**config.mk**
```make
export PLATFORM = asap7
export DESIGN_NAME = simple_bit_serializer
export DESIGN_NICKNAME = d
export VERILOG_FILES = /design/src/rtl/simple_pkg.sv /design/src/rtl/simple_bit_serializer.sv
export SDC_FILE = /design/constraint.sdc
export NUM_CORES = 1
export LEC_CHECK = 0
export ABC_AREA = 1
export BUFFER_PORTS_ARGS = -buffer_cell BUFx2_ASAP7_75t_R
export CORE_AREA = 1 1 7.7 7.9
export CORNER = TC
export CTS_BUF_LIST = BUFx4_ASAP7_75t_R BUFx8_ASAP7_75t_R BUFx16f_ASAP7_75t_R
export CTS_CLUSTER_DIAMETER = 50
export DETAILED_ROUTE_END_ITERATION = 12
export DIE_AREA = 0 0 8.7 8.9
export GPL_TIMING_DRIVEN = 0
export PLACE_DENSITY = 0.64
export SLEW_MARGIN = 20
export SYNTH_ARGS = -nofsm -noshare
export SYNTH_HDL_FRONTEND = slang
export SYNTH_SLANG_ARGS = --single-unit
```
**constraint.sdc**
```tcl
# times in ps, capacitances in fF
create_clock -name CLK -period 430 [get_ports CLK]
set_input_delay 43 -clock CLK [delete_from_list [all_inputs] [get_ports CLK]]
set_output_delay 43 -clock CLK [all_outputs]
set_load 0.5 [all_outputs]
```
**src/rtl/simple_pkg.sv**
```systemverilog
// Shared types and constants for the bit-serializer front end.
// No logic, no latency.
// No flow control; types only.
package simple_pkg;

  // Serializer control state: waiting for a word, or shifting one out
  typedef enum logic {
    SER_IDLE  = 1'b0,
    SER_SHIFT = 1'b1
  } ser_state_e;

  // Default parallel word width
  localparam int SER_DATA_W = 8;

endpackage

```
**src/rtl/simple_bit_serializer.sv**
```systemverilog
// Parallel-to-serial converter: DATA_W-bit words in, one bit per BIT_EN step out.
// Latency: word accepted at edge k shows its first bit after edge k+1.
// Backpressure: one-word holding register; DIN_READY = !HOLD_VLD.
module simple_bit_serializer
  import simple_pkg::*;
#(
  parameter int DATA_W    = SER_DATA_W,
  parameter bit MSB_FIRST = 1'b1,
  parameter bit IDLE_LVL  = 1'b0
) (
  input  logic              CLK,
  input  logic              RST_N,
  input  logic [DATA_W-1:0] DIN,
  input  logic              DIN_VALID,
  output logic              DIN_READY,
  input  logic              BIT_EN,
  output logic              SOUT,
  output logic              SOUT_VALID,
  output logic              WORD_DONE
);

  localparam int CNT_W = $clog2(DATA_W) + 1;
  localparam logic [CNT_W-1:0] CNT_FULL = CNT_W'(DATA_W);
  localparam logic [CNT_W-1:0] CNT_ONE  = CNT_W'(1);

  ser_state_e        state_q, state_d;
  logic [DATA_W-1:0] hold_q, hold_d;
  logic              hold_vld_q, hold_vld_d;
  logic [DATA_W-1:0] shreg_q, shreg_d;
  logic [CNT_W-1:0]  cnt_q, cnt_d;
  logic              word_done_q, word_done_d;

  logic in_shift;
  logic last_bit;
  logic shift_step;
  logic load;
  logic accept;

  // Step qualifiers decoded from current state and the advance strobe.
  // A count of one or less is treated as the last bit so a corrupted
  // count can never strand the shifter.
  always_comb begin
    in_shift   = (state_q == SER_SHIFT);
    last_bit   = in_shift && BIT_EN && (cnt_q <= CNT_ONE);
    shift_step = in_shift && BIT_EN && (cnt_q > CNT_ONE);
    load       = hold_vld_q && ((state_q == SER_IDLE) || last_bit);
    accept     = DIN_VALID && !hold_vld_q;
  end

  // All state flops; async reset discards any partial and held word
  always_ff @(posedge CLK or negedge RST_N) begin
    if (!RST_N) begin
      state_q     <= SER_IDLE;
      hold_q      <= '0;
      hold_vld_q  <= 1'b0;
      shreg_q     <= '0;
      cnt_q       <= '0;
      word_done_q <= 1'b0;
    end else begin
      state_q     <= state_d;
      hold_q      <= hold_d;
      hold_vld_q  <= hold_vld_d;
      shreg_q     <= shreg_d;
      cnt_q       <= cnt_d;
      word_done_q <= word_done_d;
    end
  end

  // Next state: leave IDLE when a word is held, return once the last bit
  // goes with nothing queued behind it
  always_comb begin
    state_d = state_q;
    case (state_q)
      SER_IDLE:  if (hold_vld_q) state_d = SER_SHIFT;
      SER_SHIFT: if (last_bit && !hold_vld_q) state_d = SER_IDLE;
      default:   state_d = SER_IDLE;
    endcase
  end

  // Datapath: load/shift the shift register and fill the holding register.
  // Accept and drain are mutually exclusive because accept needs the
  // holding register empty while drain needs it full.
  always_comb begin
    hold_d      = hold_q;
    hold_vld_d  = hold_vld_q;
    shreg_d     = shreg_q;
    cnt_d       = cnt_q;
    word_done_d = last_bit;
    if (load) begin
      shreg_d    = hold_q;
      cnt_d      = CNT_FULL;
      hold_vld_d = 1'b0;
    end else if (shift_step) begin
      if (MSB_FIRST) shreg_d = shreg_q << 1;
      else           shreg_d = shreg_q >> 1;
      cnt_d = cnt_q - CNT_ONE;
    end else if (last_bit) begin
      cnt_d = '0;
    end
    if (accept) begin
      hold_d     = DIN;
      hold_vld_d = 1'b1;
    end
  end

  // Outputs decoded purely from registers
  always_comb begin
    SOUT       = IDLE_LVL;
    SOUT_VALID = 1'b0;
    if (state_q == SER_SHIFT) begin
      SOUT       = MSB_FIRST ? shreg_q[DATA_W-1] : shreg_q[0];
      SOUT_VALID = 1'b1;
    end
    DIN_READY = !hold_vld_q;
    WORD_DONE = word_done_q;
  end

endmodule

```
==> results of run 1 <==
flip-flops by register name, summed over array words and instances (netlist names):
name        count
hold_vld_q      1
WORD_DONE       1
cnt_q           4
hold_q          8
in_shift        1
shreg_q         8
worst register-to-register path, delay by kind of cell (launching register included):
kind / cells / stage delay, ps
compound gates: 2 / 71
buf+inv: 1 / 28
flops: 1 / 82
simple gates: 3 / 92
cells in the mapped netlist, drive strengths merged:
library cell / number
DFFASRHQN: 23
OAI21: 8
AO22: 3
TIEHI: 1
AO21: 10
AND2: 2
AOI21: 3
NAND3: 15
OA21: 1
INV: 16
XOR2: 1
BUF: 6
NAND2: 26
NOR2: 13
XNOR2: 1
OR3: 2
final cells by class:
cell class | instances | area (sq um)
Buffer | 6 | 0.598
Tie cell | 23 | 1.01
Inverter | 16 | 0.729
Timing Repair Buffer | 15 | 1.09
Tap cell | 50 | 1.46
Fill cell | 252 | 21.5
Multi-Input combinational cell | 85 | 9.33
Sequential cell | 23 | 8.72
Clock buffer | 4 | 0.408
how the worst max path moves through the flow:
stage	to	slack, ps	depth (start not counted)
global placement	shreg_q[0]	141	6
global route	shreg_q[0]	128	6
CTS	shreg_q[0]	138	6
detailed placement	shreg_q[1]	139	6
finish	shreg_q[0]	141	6
floorplan	shreg_q[0]	162	6
layer usage:
layer | part of all wire, % | track usage (%) | vias to the layer above
M6 | 0 | 0 | 0
M3 | 49 | 10.9 | 41
M2 | 41 | 10.7 | 630
M1 | - | - | 472
M5 | 2.1 | 1.47 | 2
M7 | 0 | 0 | -
M4 | 6.9 | 1.85 | 10
where the power goes:
| part | total, W | switching, W | internal [W] |
|---|---|---|---|
| registers | 0.000129 | 0.0000228 | 0.000107 |
| clock network | 0.0000358 | 0.0000190 | 0.0000168 |
| logic | 0.000211 | 0.000126 | 0.0000853 |
cells by family (layout without fill, tap and decap cells):
group                     Yosys count  in the layout  share of synthesized area, %
AOI/OAI and AO/OA                  25             25                          13.7
xor gates and xnor gates            2              2                          1.65
buffers and inverters              22             41                          6.83
DFF                                23             23                          44.9
other                               1             23                         0.225
and+or+nand+nor                    58             58                          32.7
metrics by stage:
stage          setup WS, ps  cells
6_report                141    222
4_1_cts                 138    222
3_3_place_gp            141    218
2_1_floorplan           162    153
3_5_place_dp            139    218
5_1_grt                 128    222
==> out/metrics.csv, run 1 <==
stage,metric,value,unit
worst_setup_path,CP arrival,326,ps
synthesis,top post-synthesis cells by area,"DFFASRHQNx1, NAND2x1, NAND3x1",
synthesis,sequential element share of the synthesized area,44.9,%
sta,Worst Tran Pin Value,101,ps
detailed_routing,initial drt markers,14,
worst_setup_path,Worst path max stage delay,82,ps
worst_setup_path,CP startpoint,cnt_q[3],
clock_tree,Clock Path Buffers,2,
clock_tree,clk sink count,23,
clock_tree,CTS tree,done,
synthesis,area share of the largest cell type after synthesis,44.9,%
detailed_routing,WL M4,20,microns
job,total of max-cap violations,0,
pwr,VDD IR-drop max,2610,uV
placement,gpl congestion,0.485,
detailed_routing,M3 wire length,141,microns
clock_tree,Clock Latency Late Sink,53,ps
clock_tree,H-tree depth,1,
floorplanning,Die X,8.70,microns
worst_setup_path,Crit path top cell by count,NAND2x1,
sta,max_slew headroom,68.5,%
finish,design area,23.3,sq um
detailed_routing,Total Routed Length,288,microns
worst_setup_path,CP endpoint kind,register,
floorplanning,I/O pin count,16,
worst_setup_path,"critical path fanouts, max",10,
sta,"Hold Violations, Final",0,
synthesis,Post-Synthesis Cell Area,19.4,sq um
floorplanning,die area,77.4,sq um
floorplanning,Core Region,44.8,sq um
synthesis,Ys Warns,1,
worst_setup_path,R2R depth,6,
sta,RSZ-0062 raised after global routing,no,
worst_setup_path,WP buf/inv,1,
run_status,status,finished clean,
sta,clock period minus worst slack,289,ps
worst_setup_path,Critical R2R Launch,cnt_q[3],
sta,hold slack,0.0574,ps
pwr,P per Cell Area,16100,nW/um^2
finish,most frequent cells in the layout,"NAND2x1, DFFASRHQNx1, TIEHIx1, BUFx2",
synthesis,Yosys top cell by area,DFFASRHQNx1,
clock_tree,setup bufs post-CTS,0,
worst_setup_path,nature of the critical path startpoint,register,
floorplanning,Die Y-Extent,8.90,microns
pwr,LEAKAGE,13.3,nW
finish,share of layout cells above drive strength 1,19.8,%
detailed_routing,Remaining DRCs,0,
global_route,first-pass GRT wire length,513,microns
sta,Slew Limit Fails,0,
worst_setup_path,"Max stage delay cell, worst path",DFFASRHQNx1,
sta,Setup Skew,2.61,ps
floorplanning,Initial Util,43.3,%
floorplanning,Std-Cell Rows,25,
clock_tree,root buffer cell,BUFx4,
clock_tree,clk slew on worst S/H paths,25,ps
placement,DP Area,22.9,sq um
detailed_routing,vias,1155,
placement,DPL Wire Length,216,microns
global_route,vias in the first global route,1156,
synthesis,synthesized area per cell,0.148,sq um
worst_setup_path,CP Cell Sequence,NAND3x2 > OAI21x1 > BUFx6f > AOI21x1 > NAND2x1 > NAND2x1,
global_route,pin count of the biggest net entering global routing,24,
worst_setup_path,CP Class,register to register,
detailed_routing,DR vias/cell,5.20,
synthesis,Yosys cell types,21,
sta,TNS Setup,0,ps
detailed_routing,DRT M2 WL,119,microns
worst_setup_path,Worst R2R Setup Slack,141,ps
synthesis,"FF+latch count, synth",23,
placement,IO buf count,15,
detailed_routing,WL/cell,1.30,microns
detailed_routing,first-pass iteration count of the detailed router,3,
global_route,GRT Total Usage,5.15,%
detailed_routing,ANT nets after route,0,
sta,final setup violation count,0,
finish,"commonest non-fill, non-tap cell in the layout",NAND2x1,
pwr,total power,0.000376,W
finish,P&R area growth vs syn,20.2,%
clock_tree,Post-CTS Resized,0,
worst_setup_path,FF-to-FF End,shreg_q[0],
sta,Achievable Freq,3450,MHz
finish,n_diodes,0,
worst_setup_path,family with the most delay on the worst path,simple AND/OR/NAND/NOR gates,
clock_tree,CTS hold repair buffers,0,
finish,post-layout utilization of the core,52.1,%
clock_tree,clock buffer count from CTS,3,
global_route,grt total ovfl,0,
sta,final cycle utilization of the critical path,67.3,%
finish,nets@finish,185,
synthesis,Gate Count Post-Synth,131,
worst_setup_path,CP required,467,ps
worst_hold_path,worst min path class,primary input to asynchronous set/reset pin,
Note: power is estimated with default switching activity, not from simulation.
==> run 2, diff against run 1 <==
--- a/config.mk
+++ b/config.mk
@@ -14,7 +14,7 @@
 export DETAILED_ROUTE_END_ITERATION = 12
 export DIE_AREA = 0 0 8.7 8.9
 export GPL_TIMING_DRIVEN = 0
-export PLACE_DENSITY = 0.64
+export PLACE_DENSITY = 0.67
 export SLEW_MARGIN = 20
 export SYNTH_ARGS = -nofsm -noshare
 export SYNTH_HDL_FRONTEND = slang
==> constraint.sdc (replaced) <==
# times in ps, capacitances in fF
create_clock -name CLK -period 260 [get_ports CLK]
set_input_delay 26 -clock CLK [delete_from_list [all_inputs] [get_ports CLK]]
set_output_delay 26 -clock CLK [all_outputs]
set_load 0.5 [all_outputs]
==> out/metrics.csv, run 2 (synthesized netlist as in run 1, its figures left out) <==
stage,metric,value,unit,change
pwr,P per Cell Area,26000,nW/um^2,+61%
sta,Worst Tran Pin Value,92.0,ps,-8.74 ps
sta,final setup violation count,0,,unchanged
clock_tree,root buffer cell,BUFx4,,
detailed_routing,DRT M2 WL,112,microns,-5.9%
sta,Achievable Freq,4190,MHz,+21%
detailed_routing,WL/cell,1.19,microns,-8.2%
floorplanning,Die Y-Extent,8.90,microns,unchanged
worst_setup_path,nature of the critical path startpoint,register,,
worst_hold_path,worst min path class,primary input to register,,
sta,RSZ-0062 raised after global routing,no,,
detailed_routing,first-pass iteration count of the detailed router,2,,-1
finish,Layout Cells excl Fill,236,,+6.3%
detailed_routing,Remaining DRCs,0,,unchanged
clock_tree,clk sink count,23,,unchanged
floorplanning,Std-Cell Rows,25,,unchanged
floorplanning,Die X,8.70,microns,unchanged
sta,"Hold Violations, Final",0,,unchanged
placement,DPL Wire Length,215,microns,-0.65%
floorplanning,Initial Util,43.3,%,unchanged
finish,n_diodes,0,,unchanged
global_route,first-pass GRT wire length,499,microns,-2.7%
floorplanning,I/O pin count,16,,unchanged
sta,clock period minus worst slack,239,ps,-50.6 ps
finish,most frequent cells in the layout,"BUFx2, NAND2x1, DFFASRHQNx1, TIEHIx1",,
finish,biggest regs,"hold_q x8, shreg_q x8, cnt_q x4",,
detailed_routing,vias,1192,,+3.2%
finish,"commonest non-fill, non-tap cell in the layout",BUFx2,,
clock_tree,clock buffer count from CTS,3,,unchanged
pwr,VDD IR-drop max,4560,uV,+75%
finish,nets@finish,199,,+7.6%
worst_setup_path,CP arrival,275,ps,-51 ps
clock_tree,H-tree depth,1,,unchanged
job,total of max-cap violations,0,,unchanged
finish,share of layout cells above drive strength 1,25.8,%,+6.0 points
clock_tree,clk slew on worst S/H paths,26,ps,about the same
placement,gpl congestion,0.485,,about the same
finish,P&R area growth vs syn,25.7,%,
detailed_routing,initial drt markers,18,,+4
pwr,LEAKAGE,14.4,nW,+8.5%
worst_setup_path,CP Class,register to register,,
worst_setup_path,CP endpoint kind,register,,
sta,max_slew headroom,71.3,%,+2.7 points
placement,placed cells,218,,unchanged
detailed_routing,DR vias/cell,5.05,,-2.9%
sta,final worst-path setup slack,21.2,ps,-119 ps
detailed_routing,ANT nets after route,0,,unchanged
clock_tree,Clock Latency Late Sink,54,ps,about the same
run_status,status,finished clean,,
worst_setup_path,"critical path fanouts, max",10,,unchanged
sta,final cycle utilization of the critical path,91.8,%,+25 points
clock_tree,CTS tree,done,,
global_route,pin count of the biggest net entering global routing,22,,-8.3%
placement,IO buf count,15,,unchanged
worst_setup_path,CP required,296,ps,-171 ps
global_route,vias in the first global route,1154,,-0.17%
global_route,grt total ovfl,0,,unchanged
floorplanning,Core Region,44.8,sq um,unchanged
sta,Setup Skew,3.58,ps,+0.968 ps
global_route,GRT Total Usage,4.97,%,-0.18 points
sta,Slew Limit Fails,0,,unchanged
finish,FILL cells,243,,-3.6%
detailed_routing,Total Routed Length,281,microns,-2.4%
floorplanning,die area,77.4,sq um,unchanged
placement,Place WS,-20.0,ps,-159 ps
detailed_routing,WL M4,27,microns,+35%
worst_setup_path,R2R depth,7,,+1
worst_hold_path,hold depth,3,,
detailed_routing,M3 wire length,136,microns,-3.5%
clock_tree,Clock Path Buffers,2,,unchanged
run 2: per-stage QoR:
| step | area [sq um] | TNS, ps | utilization [%] | hold WS, ps | total power [W] |
|---|---|---|---|---|---|
| after floorplan | 20.4 | 0 | - | 4.84 | 0.000524 |
| after global placement | 22.9 | -121 | 51.2 | 45.0 | 0.000564 |
| after detailed placement | 22.9 | -146 | 51.2 | 45.9 | 0.000568 |
| after CTS | 24.3 | 0 | 54.3 | 5.82 | 0.000637 |
| after global routing | 24.4 | 0 | 54.5 | 5.36 | 0.000663 |
| final | 24.4 | 0 | 54.5 | 5.45 | 0.000634 |
run 2: area by class of cell:
class | count | area [sq um] | share of cell area (%)
multi-input combinational | 85 | 9.33 | 38.2
sequential | 23 | 8.72 | 35.7
timing repair buffer | 29 | 2.22 | 9.07
tap | 50 | 1.46 | 5.97
tie | 23 | 1.01 | 4.12
inverter | 16 | 0.729 | 2.99
buffer | 6 | 0.598 | 2.45
clock buffer | 3 | 0.306 | 1.25
clock inverter | 1 | 0.0583 | 0.239
run 2: worst paths after layout:
kind | from | to | slack (ps)
worst max-delay path | cnt_q[3] | shreg_q[2] | 21
worst min-delay path | DIN[6] | hold_q[6] | 5
worst max register to register | cnt_q[3] | shreg_q[2] | 21
worst min register to register | shreg_q[6] | shreg_q[6] | 70
max in group asynchronous | RST_N | shreg_q[7] | 187
min in group asynchronous | RST_N | shreg_q[5] | 12
run 2: worst max-delay path: stages, from the launching register on:
cell and delay [ps]:
DFFASRHQNx1 82, NAND3x2 31, OAI21x1 14, BUFx6f 25, AOI21x1 16, BUFx6f 24
NAND2x1 12, NAND2x1 11
run 2: routing by layer:
layer  share of wire, %  track usage [%]  vias to the layer above
M4                  9.6             2.06                        8
M2                   40             10.9                      643
M5                  1.8             1.36                        0
M3                   48             9.88                       41
M6                    0                0                        0
M1                    -                -                      500
M7                    0                0                        -
run 2: timing repair:
action / CTS / global route
setup buffers: 2 / 1
hold buffers: 11 / 0
pin swaps: 1 / 0
hold endpoints to repair: 31 / 0
gates resized for setup: 0 / 0
gates cloned: 0 / 0
setup endpoints to repair: 8 / 4
run 2: report_power, final:
| group | internal (W) | switching, W |
|---|---|---|
| registers | 0.000176 | 0.0000381 |
| clock network | 0.0000220 | 0.0000320 |
| logic | 0.000156 | 0.000210 |
==> run 3, diff against run 2 <==
==> constraint.sdc (replaced) <==
# times in ps, capacitances in fF
create_clock -name CLK -period 260 [get_ports CLK]
set_input_delay 13 -clock CLK [delete_from_list [all_inputs] [get_ports CLK]]
set_output_delay 13 -clock CLK [all_outputs]
set_load 0.5 [all_outputs]
==> out/metrics.csv, run 3 (synthesized netlist as in run 1, its figures left out) <==
stage,metric,value,unit,change
job,total of max-cap violations,0,,unchanged
sta,max_slew headroom,68.8,%,-2.5 points
finish,FILL cells,238,,-2.1%
floorplanning,I/O pin count,16,,unchanged
global_route,first-pass GRT wire length,505,microns,+1.2%
sta,Worst Tran Pin Value,100,ps,+8.00 ps
finish,most frequent cells in the layout,"BUFx2, NAND2x1, DFFASRHQNx1, TIEHIx1",,
clock_tree,CTS tree,done,,
worst_setup_path,CP required,296,ps,about the same
floorplanning,Die Y-Extent,8.90,microns,unchanged
worst_setup_path,CP endpoint kind,register,,
clock_tree,H-tree depth,1,,unchanged
sta,"Hold Violations, Final",2,,+2
finish,multi-input logic area,9.33,sq um,unchanged
placement,Place WS,-20.0,ps,unchanged
global_route,pin count of the biggest net entering global routing,24,,+9.1%
worst_setup_path,"critical path fanouts, max",10,,unchanged
worst_hold_path,worst min path class,primary input to asynchronous set/reset pin,,
global_route,vias in the first global route,1176,,+1.9%
clock_tree,clock buffer count from CTS,3,,unchanged
sta,TNS Setup,0,ps,unchanged
placement,DP Area,22.9,sq um,unchanged
sta,final cycle utilization of the critical path,91.8,%,about the same
detailed_routing,initial drt markers,17,,-1
pwr,LEAKAGE,14.9,nW,+3.3%
worst_setup_path,CP Class,register to register,,
floorplanning,Die X,8.70,microns,unchanged
sta,Slew Limit Fails,0,,unchanged
sta,final worst-path setup slack,21.2,ps,-0.00950 ps
detailed_routing,WL/cell,1.16,microns,-2.2%
detailed_routing,vias,1238,,+3.9%
run_status,status,"complete, but fails checks",,
detailed_routing,first-pass iteration count of the detailed router,2,,unchanged
floorplanning,Initial Util,43.3,%,unchanged
finish,P&R area growth vs syn,28.4,%,
detailed_routing,ANT nets after route,0,,unchanged
sta,clock period minus worst slack,239,ps,+0.00950 ps
sta,RSZ-0062 raised after global routing,no,,
sta,Setup Skew,3.61,ps,+0.0300 ps
placement,gpl congestion,0.485,,unchanged
clock_tree,root buffer cell,BUFx4,,
worst_setup_path,CP arrival,275,ps,about the same
clock_tree,clk sink count,23,,unchanged
run_status,failing checks,hold timing,,
finish,nets@finish,206,,+3.5%
floorplanning,Std-Cell Rows,25,,unchanged
global_route,GRT Total Usage,5.02,%,+0.048 points
global_route,grt total ovfl,0,,unchanged
worst_setup_path,nature of the critical path startpoint,register,,
finish,design area,24.9,sq um,+2.1%
detailed_routing,DR vias/cell,5.09,,+0.87%
pwr,VDD IR-drop max,4610,uV,+1.1%
finish,"commonest non-fill, non-tap cell in the layout",BUFx2,,
floorplanning,Core Region,44.8,sq um,unchanged
clock_tree,Post-CTS Resized,0,,unchanged
sta,Achievable Freq,4190,MHz,about the same
clock_tree,clk slew on worst S/H paths,26,ps,about the same
finish,Reg area,8.72,sq um,unchanged
finish,n_diodes,0,,unchanged
sta,hold slack,-0.868,ps,-6.32 ps
pwr,P per Cell Area,25500,nW/um^2,-1.7%
floorplanning,die area,77.4,sq um,unchanged
finish,biggest regs,"hold_q x8, shreg_q x8, cnt_q x4",,
detailed_routing,Total Routed Length,283,microns,+0.71%
placement,IO buf count,15,,unchanged
detailed_routing,Remaining DRCs,0,,unchanged
clock_tree,Clock Path Buffers,2,,unchanged
sta,final setup violation count,0,,unchanged
clock_tree,Clock Latency Late Sink,54,ps,about the same
finish,share of layout cells above drive strength 1,28.5,%,+2.7 points
placement,DPL Wire Length,215,microns,unchanged
## run 3: changes by cell type in the layout (fill, tap and decap cells not counted)
cell	change
BUFx2	+7
## run 3: cell type report
class / count / area share [%]
clock buffers: 3 / 1.23
flip-flops and latches: 23 / 35.0
plain buffers: 6 / 2.40
inverters: 16 / 2.92
tie cells: 23 / 4.04
repair buffers: 36 / 10.9
well taps: 50 / 5.85
clock inverters: 1 / 0.234
multi-input cells: 85 / 37.4
## run 3: repair_timing
item                                    4_1_cts  5_1_grt
pin swaps                                     1        0
endpoints found under the setup margin        8        4
setup buffers                                 2        1
endpoints found under the hold margin        31        0
hold buffers                                 18        0
## run 3: critical path, cell delays in order, from the launching register on
cell         delay (ps)
DFFASRHQNx1          82
NAND3x2              31
OAI21x1              14
BUFx6f               25
AOI21x1              16
BUFx6f               24
NAND2x1              12
NAND2x1              11
## run 3: path summary, 6_finish.rpt
path / from / to / slack, ps / cells past startpoint
worst max-delay path: cnt_q[3] / shreg_q[2] / 21 / 7
worst min-delay path: RST_N / in_shift / -0.9 / 3
worst max register to register: cnt_q[3] / shreg_q[2] / 21 / 7
worst min register to register: shreg_q[6] / shreg_q[6] / 70 / 3
max in group asynchronous: RST_N / hold_q[4] / 233 / 3
min in group CLK: DIN[6] / hold_q[6] / 9 / 4
## run 3: per-layer routing
metal | GRT usage [%] | vias up | wire length, microns
M6 | 0 | 0 | 0
M4 | 2.06 | 8 | 27
M7 | 0 | - | 0
M2 | 11.0 | 673 | 113
M1 | - | 514 | -
M5 | 1.36 | 0 | 5
M3 | 9.97 | 43 | 136
## run 3: power by group
part | total, W | leakage (nW) | internal (W) | switching [W]
sequential | 0.000214 | 3.95 | 0.000176 | 0.0000381
combinational | 0.000367 | 10.5 | 0.000157 | 0.000211
clock | 0.0000543 | 0.409 | 0.0000220 | 0.0000323
## run 3: through the flow
| stage | hold slack (ps) | util (%) | power, W | std cells |
|---|---|---|---|---|
| 2_1_floorplan | -8.16 | - | 0.000524 | 153 |
| 3_3_place_gp | 32.0 | 51.2 | 0.000564 | 218 |
| 3_5_place_dp | 32.9 | 51.2 | 0.000568 | 218 |
| 4_1_cts | 2.16 | 55.4 | 0.000639 | 242 |
| 5_1_grt | 4.70 | 55.6 | 0.000665 | 243 |
| 6_report | -0.868 | 55.6 | 0.000636 | 243 |
